<file path="config.mk">
export PLATFORM = asap7
export DESIGN_NAME = uart_tx_buffered
export DESIGN_NICKNAME = d
export VERILOG_FILES = /design/src/rtl/uart_tx_buffered.sv
export SDC_FILE = /design/constraint.sdc
export NUM_CORES = 1
export LEC_CHECK = 0
export ABC_AREA = 0
export BUFFER_PORTS_ARGS = -buffer_cell BUFx4_ASAP7_75t_R
export CORE_AREA = 0.5 0.5 9.3 18.1
export CORNER = TC
export DETAILED_ROUTE_END_ITERATION = 16
export DIE_AREA = 0 0 9.8 18.6
export PLACE_DENSITY = 0.58
export SLEW_MARGIN = 10
export SYNTH_ARGS = -nofsm -noshare
export SYNTH_HDL_FRONTEND = slang
export SYNTH_SLANG_ARGS = --single-unit
</file>
<file path="constraint.sdc">
# times in ps, capacitances in fF
create_clock -name clk -period 268 [get_ports clk]
set_clock_uncertainty 10 [all_clocks]
set_input_delay 53.6 -clock clk [delete_from_list [all_inputs] [get_ports clk]]
set_output_delay 53.6 -clock clk [all_outputs]
set_load 0.5 [all_outputs]
</file>
<file path="src/rtl/uart_tx_buffered.sv">
// uart_tx_buffered: buffered 8-bit UART transmitter.
// A small byte FIFO accepts writes from the control block. A two-process FSM
// pops bytes and drives frames LSB-first onto uart_txd, which idles high.
// Optional feature macro: UART_TX_PARITY_EN. When it is defined, an even-parity
// bit is inserted after the data bits, giving 11-bit frames. When it is
// undefined, the transmitter sends 8N1 frames of 10 bits.
// Every output is registered. uart_txd follows the FSM state with one cycle of
// lag, so a byte written into an empty, idle transmitter starts its start bit
// two edges after the write.
`timescale 1ns/1ps

module uart_tx_buffered #(
  parameter int CLK_FREQ   = 50_000_000,
  parameter int BAUD       = 115200,
  parameter int FIFO_DEPTH = 4
) (
  input  logic       clk,
  input  logic       rst,
  input  logic [7:0] tx_data,
  input  logic       tx_start,
  output logic       tx_busy,
  output logic       tx_overflow,
  output logic       tx_idle,
  output logic       uart_txd
);

  localparam int CLKS_PER_BIT = CLK_FREQ / BAUD;
  localparam int CNT_W        = (CLKS_PER_BIT > 1) ? $clog2(CLKS_PER_BIT) : 1;
  localparam int PTR_W        = $clog2(FIFO_DEPTH);
  localparam int CNTF_W       = $clog2(FIFO_DEPTH + 1);

  localparam logic [CNT_W-1:0]  BAUD_LAST = CNT_W'(CLKS_PER_BIT - 1);
  localparam logic [CNTF_W-1:0] FIFO_FULL = CNTF_W'(FIFO_DEPTH);

`ifdef UART_TX_PARITY_EN
  typedef enum logic [2:0] {
    ST_IDLE   = 3'd0,
    ST_START  = 3'd1,
    ST_DATA   = 3'd2,
    ST_PARITY = 3'd3,
    ST_STOP   = 3'd4
  } state_t;

  function automatic logic even_parity(input logic [7:0] b);
    return ^b;
  endfunction
`else
  typedef enum logic [2:0] {
    ST_IDLE  = 3'd0,
    ST_START = 3'd1,
    ST_DATA  = 3'd2,
    ST_STOP  = 3'd4
  } state_t;
`endif

  state_t              state_q, state_d;
  logic [CNT_W-1:0]    baud_q, baud_d;
  logic [2:0]          bit_q, bit_d;
  logic                line_d;
  logic                pop;
  logic                baud_end;

  logic [7:0]          mem [FIFO_DEPTH];
  logic [PTR_W-1:0]    wr_ptr, rd_ptr;
  logic [CNTF_W-1:0]   count_q, count_d;
  logic [7:0]          shift_q;
  logic                full;
  logic                push;
  logic                tx_idle_d;

  // The full test uses the count from before the edge, so a pop on the same
  // edge never makes room for a push on that edge.
  assign full     = (count_q == FIFO_FULL);
  assign push     = tx_start && !full;
  assign baud_end = (baud_q == BAUD_LAST);

  // Next-state, baud/bit counters, pop request and next line level
  always_comb begin
    state_d = state_q;
    baud_d  = baud_q;
    bit_d   = bit_q;
    pop     = 1'b0;
    line_d  = 1'b1;
    case (state_q)
      ST_IDLE: begin
        baud_d = '0;
        bit_d  = '0;
        if (count_q != '0) begin
          pop     = 1'b1;
          state_d = ST_START;
        end
      end
      ST_START: begin
        line_d = 1'b0;
        if (baud_end) begin
          baud_d  = '0;
          bit_d   = '0;
          state_d = ST_DATA;
        end else begin
          baud_d = baud_q + 1'b1;
        end
      end
      ST_DATA: begin
        line_d = shift_q[bit_q];
        if (baud_end) begin
          baud_d = '0;
          if (bit_q == 3'd7) begin
            bit_d = '0;
`ifdef UART_TX_PARITY_EN
            state_d = ST_PARITY;
`else
            state_d = ST_STOP;
`endif
          end else begin
            bit_d = bit_q + 3'd1;
          end
        end else begin
          baud_d = baud_q + 1'b1;
        end
      end
`ifdef UART_TX_PARITY_EN
      ST_PARITY: begin
        line_d = even_parity(shift_q);
        if (baud_end) begin
          baud_d  = '0;
          state_d = ST_STOP;
        end else begin
          baud_d = baud_q + 1'b1;
        end
      end
`endif
      ST_STOP: begin
        line_d = 1'b1;
        if (baud_end) begin
          baud_d = '0;
          // A queued byte goes straight into the next start bit, so no idle gap appears.
          if (count_q != '0) begin
            pop     = 1'b1;
            state_d = ST_START;
          end else begin
            state_d = ST_IDLE;
          end
        end else begin
          baud_d = baud_q + 1'b1;
        end
      end
      default: begin
        state_d = ST_IDLE;
        baud_d  = '0;
        bit_d   = '0;
      end
    endcase
  end

  // FIFO occupancy for the next cycle; a push and a pop on the same edge cancel out
  always_comb begin
    count_d = count_q;
    case ({push, pop})
      2'b10:   count_d = count_q + 1'b1;
      2'b01:   count_d = count_q - 1'b1;
      default: count_d = count_q;
    endcase
    tx_idle_d = (state_d == ST_IDLE) && (count_d == '0);
  end

  // Control state and registered outputs, with synchronous active-low reset
  always_ff @(posedge clk) begin
    if (!rst) begin
      state_q     <= ST_IDLE;
      baud_q      <= '0;
      bit_q       <= '0;
      wr_ptr      <= '0;
      rd_ptr      <= '0;
      count_q     <= '0;
      uart_txd    <= 1'b1;
      tx_busy     <= 1'b0;
      tx_overflow <= 1'b0;
      tx_idle     <= 1'b1;
    end else begin
      state_q     <= state_d;
      baud_q      <= baud_d;
      bit_q       <= bit_d;
      count_q     <= count_d;
      uart_txd    <= line_d;
      tx_busy     <= (count_d == FIFO_FULL);
      tx_overflow <= tx_start && full;
      tx_idle     <= tx_idle_d;
      if (push) wr_ptr <= wr_ptr + 1'b1;
      if (pop)  rd_ptr <= rd_ptr + 1'b1;
    end
  end

  // Byte storage and the shift register; pointer reset alone discards contents
  always_ff @(posedge clk) begin
    if (push) mem[wr_ptr] <= tx_data;
    if (pop)  shift_q     <= mem[rd_ptr];
  end

endmodule

</file>
==> key figures, run 1 <==
Clocking
  • CTS hold repair buffers: 0
  • Root Buffer: BUFx4
  • CTS H-tree lvls: 3
  • Clk slew on worst S/H paths: roughly 21 ps
  • CTS tree: built
  • CTS Buf Count: 9
  • Clock Tree Buf Depth: 2
  • Clock latency on the worst-skew pair: 61 ps
  • Clk sinks: 66

Critical path
  • Worst Path Required: 306 ps
  • Crit-path max FO: 8
  • Kind of end point of the critical path: flop
  • R2R cell count: 7
  • Arrival time at the worst endpoint: 313 ps
  • Critical R2R Launch: baud_q[5]$_SDFF_PP0_
  • Slowest stage delay, CP: 55 ps
  • Cell Chain, Critical Path: OR2x2 > OR5x1 > AOI211x1 > BUFx6f > AND4x1 > OR3x1 > AND3x2
  • CP startpoint kind: flop
  • Setup slack, reg-to-reg: -6 ps
  • R2R Path End: tx_busy$_SDFF_PN0_
  • Critical path type: flop to flop
  • CP max stage cell: DFFHQNx1

Hold path
  • HP Start: tx_start
  • Endpoint, Worst Hold: tx_overflow$_SDFF_PN0_
  • Hold depth: 2
  • Hold Path Class: primary input to flop

Timing
  • Period utilisation layout: 102%
  • Setup ws final: -6.28 ps
  • Slew @ Worst Pin: ~69 ps
  • Final slew viol count: 0
  • Fmax: about 3600 MHz
  • TNS Setup: -27.5 ps
  • Final min period: around 270 ps
  • Setup Viol. Count Final: 7
  • Max transition margin: 78.4%
  • Hold Fails Final Rpt: 0
  • RSZ-0062 raised after global routing: yes
  • Hold slack final: 9.97 ps

Final layout
  • Filler Cells Inserted: 761
  • Fin util: 35.5%
  • Commonest cells after routing, fill and taps aside: 66 x DFFHQNx1, 45 x AO21x1, 41 x INVx1, 40 x NOR2x1, 32 x BUFx3
  • Nets: 407
  • Fraction of layout cells with a size suffix above 1: 34.2%
  • Antenna Cells: 0
  • Commonest non-fill, non-tap cell in the layout: DFFHQNx1
  • Post-route insts no fill: around 530
  • P&R area growth vs syn: 21.7%

Route
  • Wire per inst: 1.29 microns
  • Pre-Repair DR Iteration Count: 4
  • Post-DRT Antenna Nets: 0
  • Via/cell ratio: 5.37
  • Total number of vias: about 2,900
  • Final wirelength: around 690 microns
  • Post-route DRC: 0
  • DRT iter0 DRCs: 59

Logic synthesis
  • Syn Nets: 361
  • Ys async rst share: 0%
  • Mapped Area: 44.7 sq um
  • Number of synthesized register bits: 66
  • Yosys warning total: 1
  • Synth unique cells: 30
  • Sequential element share of the synthesized area: a little over two fifths
  • Top FF cell, synth: DFFHQNx1
  • Gate Count Post-Synth: 350
  • Syn Area/Cell: between 0.1 and 0.15 sq um

Global route
  • Total GRT Usage: under 10%
  • First-pass GRT wire length: 1160 microns
  • Largest net degree at the start of global routing: 30
  • Vias in the first global route: 2,634
  • GRT Residual Overflow: 0

Placement
  • Routability cong.: about 0.52
  • Dpl hpwl: 496 microns
  • Placed cell count: 510
  • Port-buffer cells: 14

Power
  • P_leak: 0.0476 uW
  • PD cells: approximately 22,000 mW/mm^2
  • Worst VDD drop: about 4.5 mV

Die
  • Die height: 18.6 microns
  • Die width: ~9.8 microns
  • Core box area: between 150 and 200 sq um
  • Die area: roughly 180 sq um
  • Starting Density: 29.1%
  • Row count: 65
  • Io pins: 15

Outcome
  • Status: finished, violations left
  • Failing checks: setup timing

Job
  • Max-Cap Viols: 0
==> synth_stat cells (all sizes together) (4+ instances only) <==
library cell  instances  share of area, %
DFFHQN               66                43
AO21                 45               8.8
NOR2                 42               8.2
INV                  41               4.0
NAND2                27               5.3
OA21                 18               4.1
AND2                 17               3.3
AND3                 17               3.4
BUF                  17               3.1
OA211                13               3.4
OR2                   7               1.6
OR3                   7               1.4
AO221                 6               2.0
AND4                  5               1.1
XNOR2                 5               1.8
AOI21                 4               1.0
==> where the power goes <==
part           internal [uW]  switching, uW  total, uW
sequential               442           59.7        502
clock                    124           98.5        223
combinational            263            194        456
total                    829            352       1180
==> flip-flops by register name, indices dropped and copies added, names as in the netlist <==
name,count
baud_q,9
wr_ptr,2
shift_q,8
tx_busy,1
state_q,3
tx_overflow,1
bit_q,3
rd_ptr,2
uart_txd,1
tx_idle,1
count_q,3
mem,32
==> timing repair <==
item	CTS	global route
hold endpoints to repair	0	0
gates cloned	0	0
setup endpoints to repair	10	36
setup buffers	2	3
pin swaps	5	2
gates resized for setup	1	1
==> metrics by stage <==
step | setup slack, ps | area, sq um | power, uW
3_3_place_gp | -5.39 | 51.8 | 969
6_report | -6.28 | 54.5 | 1180
5_1_grt | -15.2 | 54.5 | 1220
3_5_place_dp | -8.08 | 51.8 | 969
2_1_floorplan | -26.8 | 44.9 | 895
4_1_cts | -6.57 | 54.0 | 1190
==> kinds of logic after synthesis <==
kind of cell | share of synthesized area [%]
DFF | 43.0
xor gates and xnor gates | 2.15
buffers and inverters | 7.10
and+or+nand+nor | 25.4
AOI/OAI and AO/OA | 22.4
==> layout make-up <==
type / instances / area (sq um) / area share (%)
clock buffers: 16 / 1.87 / 3.43
well taps: 130 / 3.79 / 6.96
flip-flops and latches: 66 / 19.2 / 35.3
multi-input cells: 226 / 22.7 / 41.6
repair buffers: 52 / 5.10 / 9.37
inverters: 41 / 1.79 / 3.29
==> worst max path at each step <==
stage / startpoint / to / slack [ps]
6_report: baud_q[5]$_SDFF_PP0_ / tx_busy$_SDFF_PN0_ / -6
5_1_grt: baud_q[5]$_SDFF_PP0_ / tx_busy$_SDFF_PN0_ / -15
4_1_cts: baud_q[5]$_SDFF_PP0_ / count_q[0]$_SDFF_PN0_ / -7
3_5_place_dp: baud_q[5]$_SDFF_PP0_ / tx_busy$_SDFF_PN0_ / -8
3_3_place_gp: baud_q[4]$_SDFF_PP0_ / tx_busy$_SDFF_PN0_ / -5
2_1_floorplan: baud_q[4]$_SDFF_PP0_ / tx_busy$_SDFF_PN0_ / -27
==> routing by layer <==
metal | up-vias | GRT usage (%) | wire [microns]
M4 | 16 | 1.28 | 28
M5 | 0 | 1.58 | 12
M7 | - | 0 | 0
M6 | 0 | 0 | 0
M1 | 1256 | - | -
M2 | 1516 | 11.7 | 310
M3 | 66 | 9.34 | 334
==> critical path: cells and delay by family, from the launching register on <==
family	cells	cell delay [ps]
buf+inv	1	24
compound gates	1	20
simple gates	5	153
flops	1	55
No activity file was read; power rests on OpenSTA's default activity.
==> run 2, diff against run 1 <==
CORE_AREA = 0.5 0.5 12.9 13.1   (was 0.5 0.5 9.3 18.1)
DIE_AREA = 0 0 13.4 13.6   (was 0 0 9.8 18.6)
SETUP_SLACK_MARGIN = 40.0   (was unset)
==> key figures, run 2 (synthesis results as in run 1) <==
Die
  • Starting Density: 29.3% (+0.12 points)
  • Die width: 13.4 microns (+37%)
  • Row count: 46 (-29%)
  • Die height: 13.6 microns (-27%)
  • Die area: 182 sq um (about the same)
  • Core box area: 153 sq um (-0.40%)
  • Io pins: 15 (unchanged)

Final layout
  • Regs by FF count: mem: 32 flops, baud_q: 9 flops, shift_q: 8 flops
  • P&R area growth vs syn: 26.6%
  • Top reg by flops: mem
  • Commonest cells after routing, fill and taps aside: 65 x DFFHQNx1, 45 x AO21x1, 41 x INVx1, 32 x NOR2x2, 31 x BUFx3
  • Antenna Cells: 0 (unchanged)
  • Commonest non-fill, non-tap cell in the layout: DFFHQNx1
  • Post-route insts no fill: 498 (-6.2%)
  • Nets: 413 (+1.5%)
  • Largest register FFs: 32 (unchanged)
  • Fraction of layout cells with a size suffix above 1: 43.8% (+9.7 points)

Hold path
  • Hold depth: 2 (unchanged)
  • Hold Path Class: primary input to flop

Global route
  • Grt M2 use: 12.1% (+0.38 points)
  • GRT Max-Usage Layer: M2
  • GRT Residual Overflow: 0 (unchanged)
  • GR M4 Demand/Resource: 1.54% (+0.26 points)
  • Total GRT Usage: 5.48% (+0.58 points)
  • Vias in the first global route: 2,832 (+7.5%)
  • Largest net degree at the start of global routing: 19 (-37%)
  • M3 Usage GRT: 11.0% (+1.7 points)
  • First-pass GRT wire length: 1260 microns (+8.5%)

Clocking
  • Root Buffer: BUFx4
  • Clock Tree Buf Depth: 2 (unchanged)
  • Clk sinks: 66 (unchanged)
  • CTS tree: built
  • CTS Buf Count: 9 (unchanged)
  • CTS H-tree lvls: 3 (unchanged)
  • CTS hold repair buffers: 0 (unchanged)
  • Clock latency on the worst-skew pair: 62 ps (about the same)
  • Clk slew on worst S/H paths: 22 ps (about the same)

Power
  • PD cells: 21,700 mW/mm^2 (+0.20%)
  • Reg power frac: 42.5% (about the same)
  • Switching fraction of total power: 31.5% (+1.7 points)
  • Total net switching power: 387 uW (+10%)
  • P_leak: 0.0521 uW (+9.6%)
  • Clk network pwr share: 16.3% (-2.6 points)
  • Internal Power: 843 uW (+1.7%)
  • Combinational share of power: 41.2% (+2.6 points)
  • Worst VDD drop: 3.64 mV (-19%)

Critical path
  • CP startpoint kind: flop
  • Crit-path max FO: 8 (unchanged)
  • R2R cell count: 7 (unchanged)
  • Arrival time at the worst endpoint: 315 ps (+2 ps)
  • Kind of end point of the critical path: flop
  • Worst Path Required: 308 ps (+2 ps)
  • Critical path type: flop to flop

Placement
  • Routability cong.: 0.509 (-2.8%)
  • Placed cell count: 467 (-8.4%)
  • Port-buffer cells: 14 (unchanged)
  • Dpl hpwl: 503 microns (+1.4%)

Route
  • Wire per inst: 1.54 microns (+19%)
  • Via/cell ratio: 5.98 (+11%)
  • Post-DRT Antenna Nets: 0 (unchanged)
  • Total number of vias: 2,979 (+4.4%)
  • DRT iter0 DRCs: 44 (-25%)
  • Pre-Repair DR Iteration Count: 3 (-1)
  • Post-route DRC: 0 (unchanged)
  • Final wirelength: 766 microns (+12%)

Timing
  • Final min period: 275 ps (+0.293 ps)
  • Period utilisation layout: 102% (+0.11 points)
  • Slew @ Worst Pin: 109 ps (+39.8 ps)
  • Max transition margin: 65.9% (-12 points)
  • RSZ-0062 raised after global routing: yes
  • Setup ws final: -6.57 ps (-0.293 ps)
  • Hold Fails Final Rpt: 0 (unchanged)
  • Fmax: 3640 MHz (-0.11%)
  • TNS Setup: -20.3 ps (+7.19 ps)
  • Setup Viol. Count Final: 6 (-1)
  • Final slew viol count: 0 (unchanged)

Job
  • Max-Cap Viols: 0 (unchanged)

Outcome
  • Failing checks: setup timing
  • Status: finished, violations left
==> run 2: cell count changes in the layout (fill, tap and decap cells not counted), sizes merged <==
cell	before	now
BUF	68	72
INV	41	42
==> run 2: cell type report <==
class                      instances  area (sq um)
timing repair buffer              58          6.18
multi-input combinational        226          25.1
sequential                        66          19.3
clock buffer                      14          1.55
fill                             701          96.3
inverter                          41          1.79
tap                               92          2.68
clock inverter                     1        0.0729
==> run 2: layer usage <==
metal	routed length [microns]	vias up
M5	16	0
M3	392	74
M4	29	20
M2	327	1619
M6	0	0
M1	-	1266
M7	0	-
==> run 2: what timing repair did <==
action,in CTS,in global routing
gates cloned,3,0
gates resized for setup,35,15
pin swaps,10,5
setup buffers,12,1
endpoints found under the setup margin,63,64
==> run 2: final timing paths <==
check,start,to,slack (ps)
max,baud_q[4]$_SDFF_PP0_,tx_busy$_SDFF_PN0_,-7
min,tx_start,tx_overflow$_SDFF_PN0_,7
max reg2reg,baud_q[4]$_SDFF_PP0_,tx_busy$_SDFF_PN0_,-7
min reg2reg,shift_q[0]$_DFFE_PP_,shift_q[0]$_DFFE_PP_,44
==> run 2: power groups by stage <==
| stage | registers [uW] | clock network (uW) | logic [uW] |
|---|---|---|---|
| floorplan | 514 | 0 | 390 |
| global placement | 520 | 0 | 444 |
| detailed placement | 520 | 0 | 447 |
| CTS | 517 | 204 | 497 |
| global route | 529 | 214 | 531 |
| finish | 523 | 201 | 507 |
==> run 2: critical path: stages, from the launching register on <==
cell,delay (ps)
DFFHQNx1,55
OR2x2,28
OR5x1,43
AOI211x1,20
BUFx6f,25
AND4x1,31
OR3x1,22
AND3x2,29
==> run 2: per-stage QoR <==
| stage | total power, uW | util, % | setup slack (ps) | instance area, sq um | hold slack, ps |
|---|---|---|---|---|---|
| floorplan | 903 | - | -26.7 | 45.7 | 41.4 |
| global placement | 965 | 33.1 | -7.78 | 50.6 | 43.7 |
| detailed placement | 967 | 33.1 | -11.3 | 50.6 | 44.2 |
| CTS | 1220 | 36.4 | -5.28 | 55.7 | 6.51 |
| global route | 1270 | 37.1 | -13.2 | 56.7 | 4.53 |
| finish | 1230 | 37.1 | -6.57 | 56.7 | 7.50 |
==> run 3, diff against run 2 <==
CORE_AREA = 0.5 0.5 9.7 9.9   (was 0.5 0.5 12.9 13.1)
DIE_AREA = 0 0 10.2 10.4   (was 0 0 13.4 13.6)
PLACE_DENSITY = 0.86   (was 0.58)
==> key figures, run 3 (synthesis results as in run 1) <==
Clocking
  • CTS tree: built
  • Root Buffer: BUFx2
  • Clk slew on worst S/H paths: 36 ps (+14 ps)
  • CTS Buf Count: 9 (unchanged)
  • CTS H-tree lvls: 3 (unchanged)
  • Clock latency on the worst-skew pair: 66 ps (+3 ps)
  • Clk sinks: 66 (unchanged)
  • Clock Tree Buf Depth: 2 (unchanged)

Die
  • Die height: 10.4 microns (-24%)
  • Row count: 34 (-26%)
  • Core box area: 83.8 sq um (-45%)
  • Starting Density: 53.4% (+24 points)
  • Die width: 10.2 microns (-24%)
  • Io pins: 15 (unchanged)
  • Die area: 106 sq um (-42%)

Timing
  • RSZ-0062 raised after global routing: yes
  • Final slew viol count: 0 (unchanged)
  • Max transition margin: 72.4% (+6.4 points)
  • Setup Viol. Count Final: 17 (+11)
  • Hold slack final: 4.17 ps (-3.33 ps)
  • Period utilisation layout: 108% (+5.7 points)
  • Hold Fails Final Rpt: 0 (unchanged)
  • Fmax: 3450 MHz (-5.3%)
  • Slew @ Worst Pin: 88.4 ps (-20.6 ps)
  • Final min period: 290 ps (+15.4 ps)
  • Setup ws final: -21.9 ps (-15.4 ps)

Route
  • DRT iter0 DRCs: 78 (+77%)
  • Post-route DRC: 0 (unchanged)
  • Post-DRT Antenna Nets: 0 (unchanged)
  • Wire per inst: 1.98 microns (+29%)
  • Pre-Repair DR Iteration Count: 4 (+1)
  • Total number of vias: 3,452 (+16%)
  • Final wirelength: 989 microns (+29%)
  • Via/cell ratio: 6.90 (+15%)

Global route
  • Largest net degree at the start of global routing: 22 (+3)
  • Total GRT Usage: 11.2% (+5.7 points)
  • GRT Residual Overflow: 0 (unchanged)
  • First-pass GRT wire length: 1470 microns (+17%)
  • Vias in the first global route: 3,078 (+8.7%)

Power
  • PD cells: 22,600 mW/mm^2 (+4.0%)
  • Total chip power: 1320 uW (+7.6%)
  • Worst VDD drop: 6.32 mV (+74%)
  • P_leak: 0.0574 uW (+10%)

Final layout
  • P&R area growth vs syn: 31.1%
  • Cell area after layout: 58.6 sq um (+3.5%)
  • Largest register FFs: 32 (unchanged)
  • Antenna Cells: 0 (unchanged)
  • Regs by FF count: mem: 32 flops, baud_q: 9 flops, shift_q: 8 flops
  • Commonest cells after routing, fill and taps aside: 65 x DFFHQNx1, 47 x BUFx3, 45 x AO21x1, 40 x INVx1
  • Commonest non-fill, non-tap cell in the layout: DFFHQNx1
  • Top reg by flops: mem
  • Nets: 438 (+6.1%)
  • Fraction of layout cells with a size suffix above 1: 45.4% (+1.5 points)

Critical path
  • Crit-path max FO: 11 (+3)
  • CP startpoint: baud_q[5]$_SDFF_PP0_
  • Critical path type: flop to flop
  • CP startpoint kind: flop
  • Kind of end point of the critical path: flop
  • Arrival time at the worst endpoint: 330 ps (+15 ps)
  • Worst Path Required: 308 ps (about the same)
  • R2R cell count: 7 (unchanged)
  • Critical R2R Launch: baud_q[5]$_SDFF_PP0_

Job
  • Max-Cap Viols: 0 (unchanged)

Placement
  • Port-buffer cells: 14 (unchanged)
  • Post-placement cell area: 49.8 sq um (-1.6%)
  • Dpl hpwl: 474 microns (-5.7%)
  • Routability cong.: 0.543 (+6.6%)

Outcome
  • Failing checks: setup timing
  • Status: finished, violations left

Hold path
  • Hold Path Class: primary input to flop
  • Hold depth: 2 (unchanged)
  • HP Start: tx_data[3]
run 3: power by group:
group	total, uW	internal, uW	leakage [uW]	switching, uW
Combinational	534	303	0.0392	231
Sequential	518	441	0.0150	76.7
Clock	273	164	0.00317	109
run 3: layout make-up:
| type | instances | area (sq um) |
|---|---|---|
| tap | 68 | 1.98 |
| fill | 322 | 25.1 |
| inverter | 41 | 1.81 |
| multi-input combinational | 228 | 24.9 |
| timing repair buffer | 81 | 8.33 |
| sequential | 66 | 19.3 |
| clock buffer | 16 | 2.33 |
run 3: per-layer routing:
metal | global-route usage (%) | routed length [microns] | up-vias
M7 | 0 | 0 | -
M6 | 0 | 0 | 0
M5 | 2.86 | 20 | 0
M4 | 2.36 | 94 | 25
M3 | 24.0 | 536 | 220
M2 | 24.9 | 338 | 1887
M1 | - | - | 1320
run 3: through the flow:
| step | setup TNS [ps] | instances | worst slack [ps] | util [%] |
|---|---|---|---|---|
| 4_1_cts | -106 | 482 | -18.1 | 67.5 |
| 3_3_place_gp | -19.8 | 444 | -7.60 | 59.4 |
| 6_report | -233 | 500 | -21.9 | 70.0 |
| 2_1_floorplan | -151 | 350 | -26.7 | - |
| 5_1_grt | -366 | 500 | -29.5 | 70.0 |
| 3_5_place_dp | -61.9 | 444 | -14.2 | 59.4 |
run 3: worst paths after layout:
| check | slack [ps] | end |
|---|---|---|
| min reg2reg | 43 | shift_q[7]$_DFFE_PP_ |
| max reg2reg | -22 | shift_q[1]$_DFFE_PP_ |
| max | -22 | shift_q[1]$_DFFE_PP_ |
| min | 4 | mem[1][3]$_DFFE_PP_ |
run 3: timing repair:
item,CTS,global route
gates cloned,5,1
setup endpoints to repair,64,63
hold endpoints to repair,1,12
setup buffers,16,13
hold buffers,1,4
gates resized for setup,42,13
pin swaps,14,21
run 3: worst max-delay path, stage by stage, from the launching register on:
cell	delay, ps
DFFHQNx1	59
OR2x2	29
OR5x1	44
AOI211x1	27
BUFx6f	26
BUFx3	28
AND3x1	28
AO221x1	20
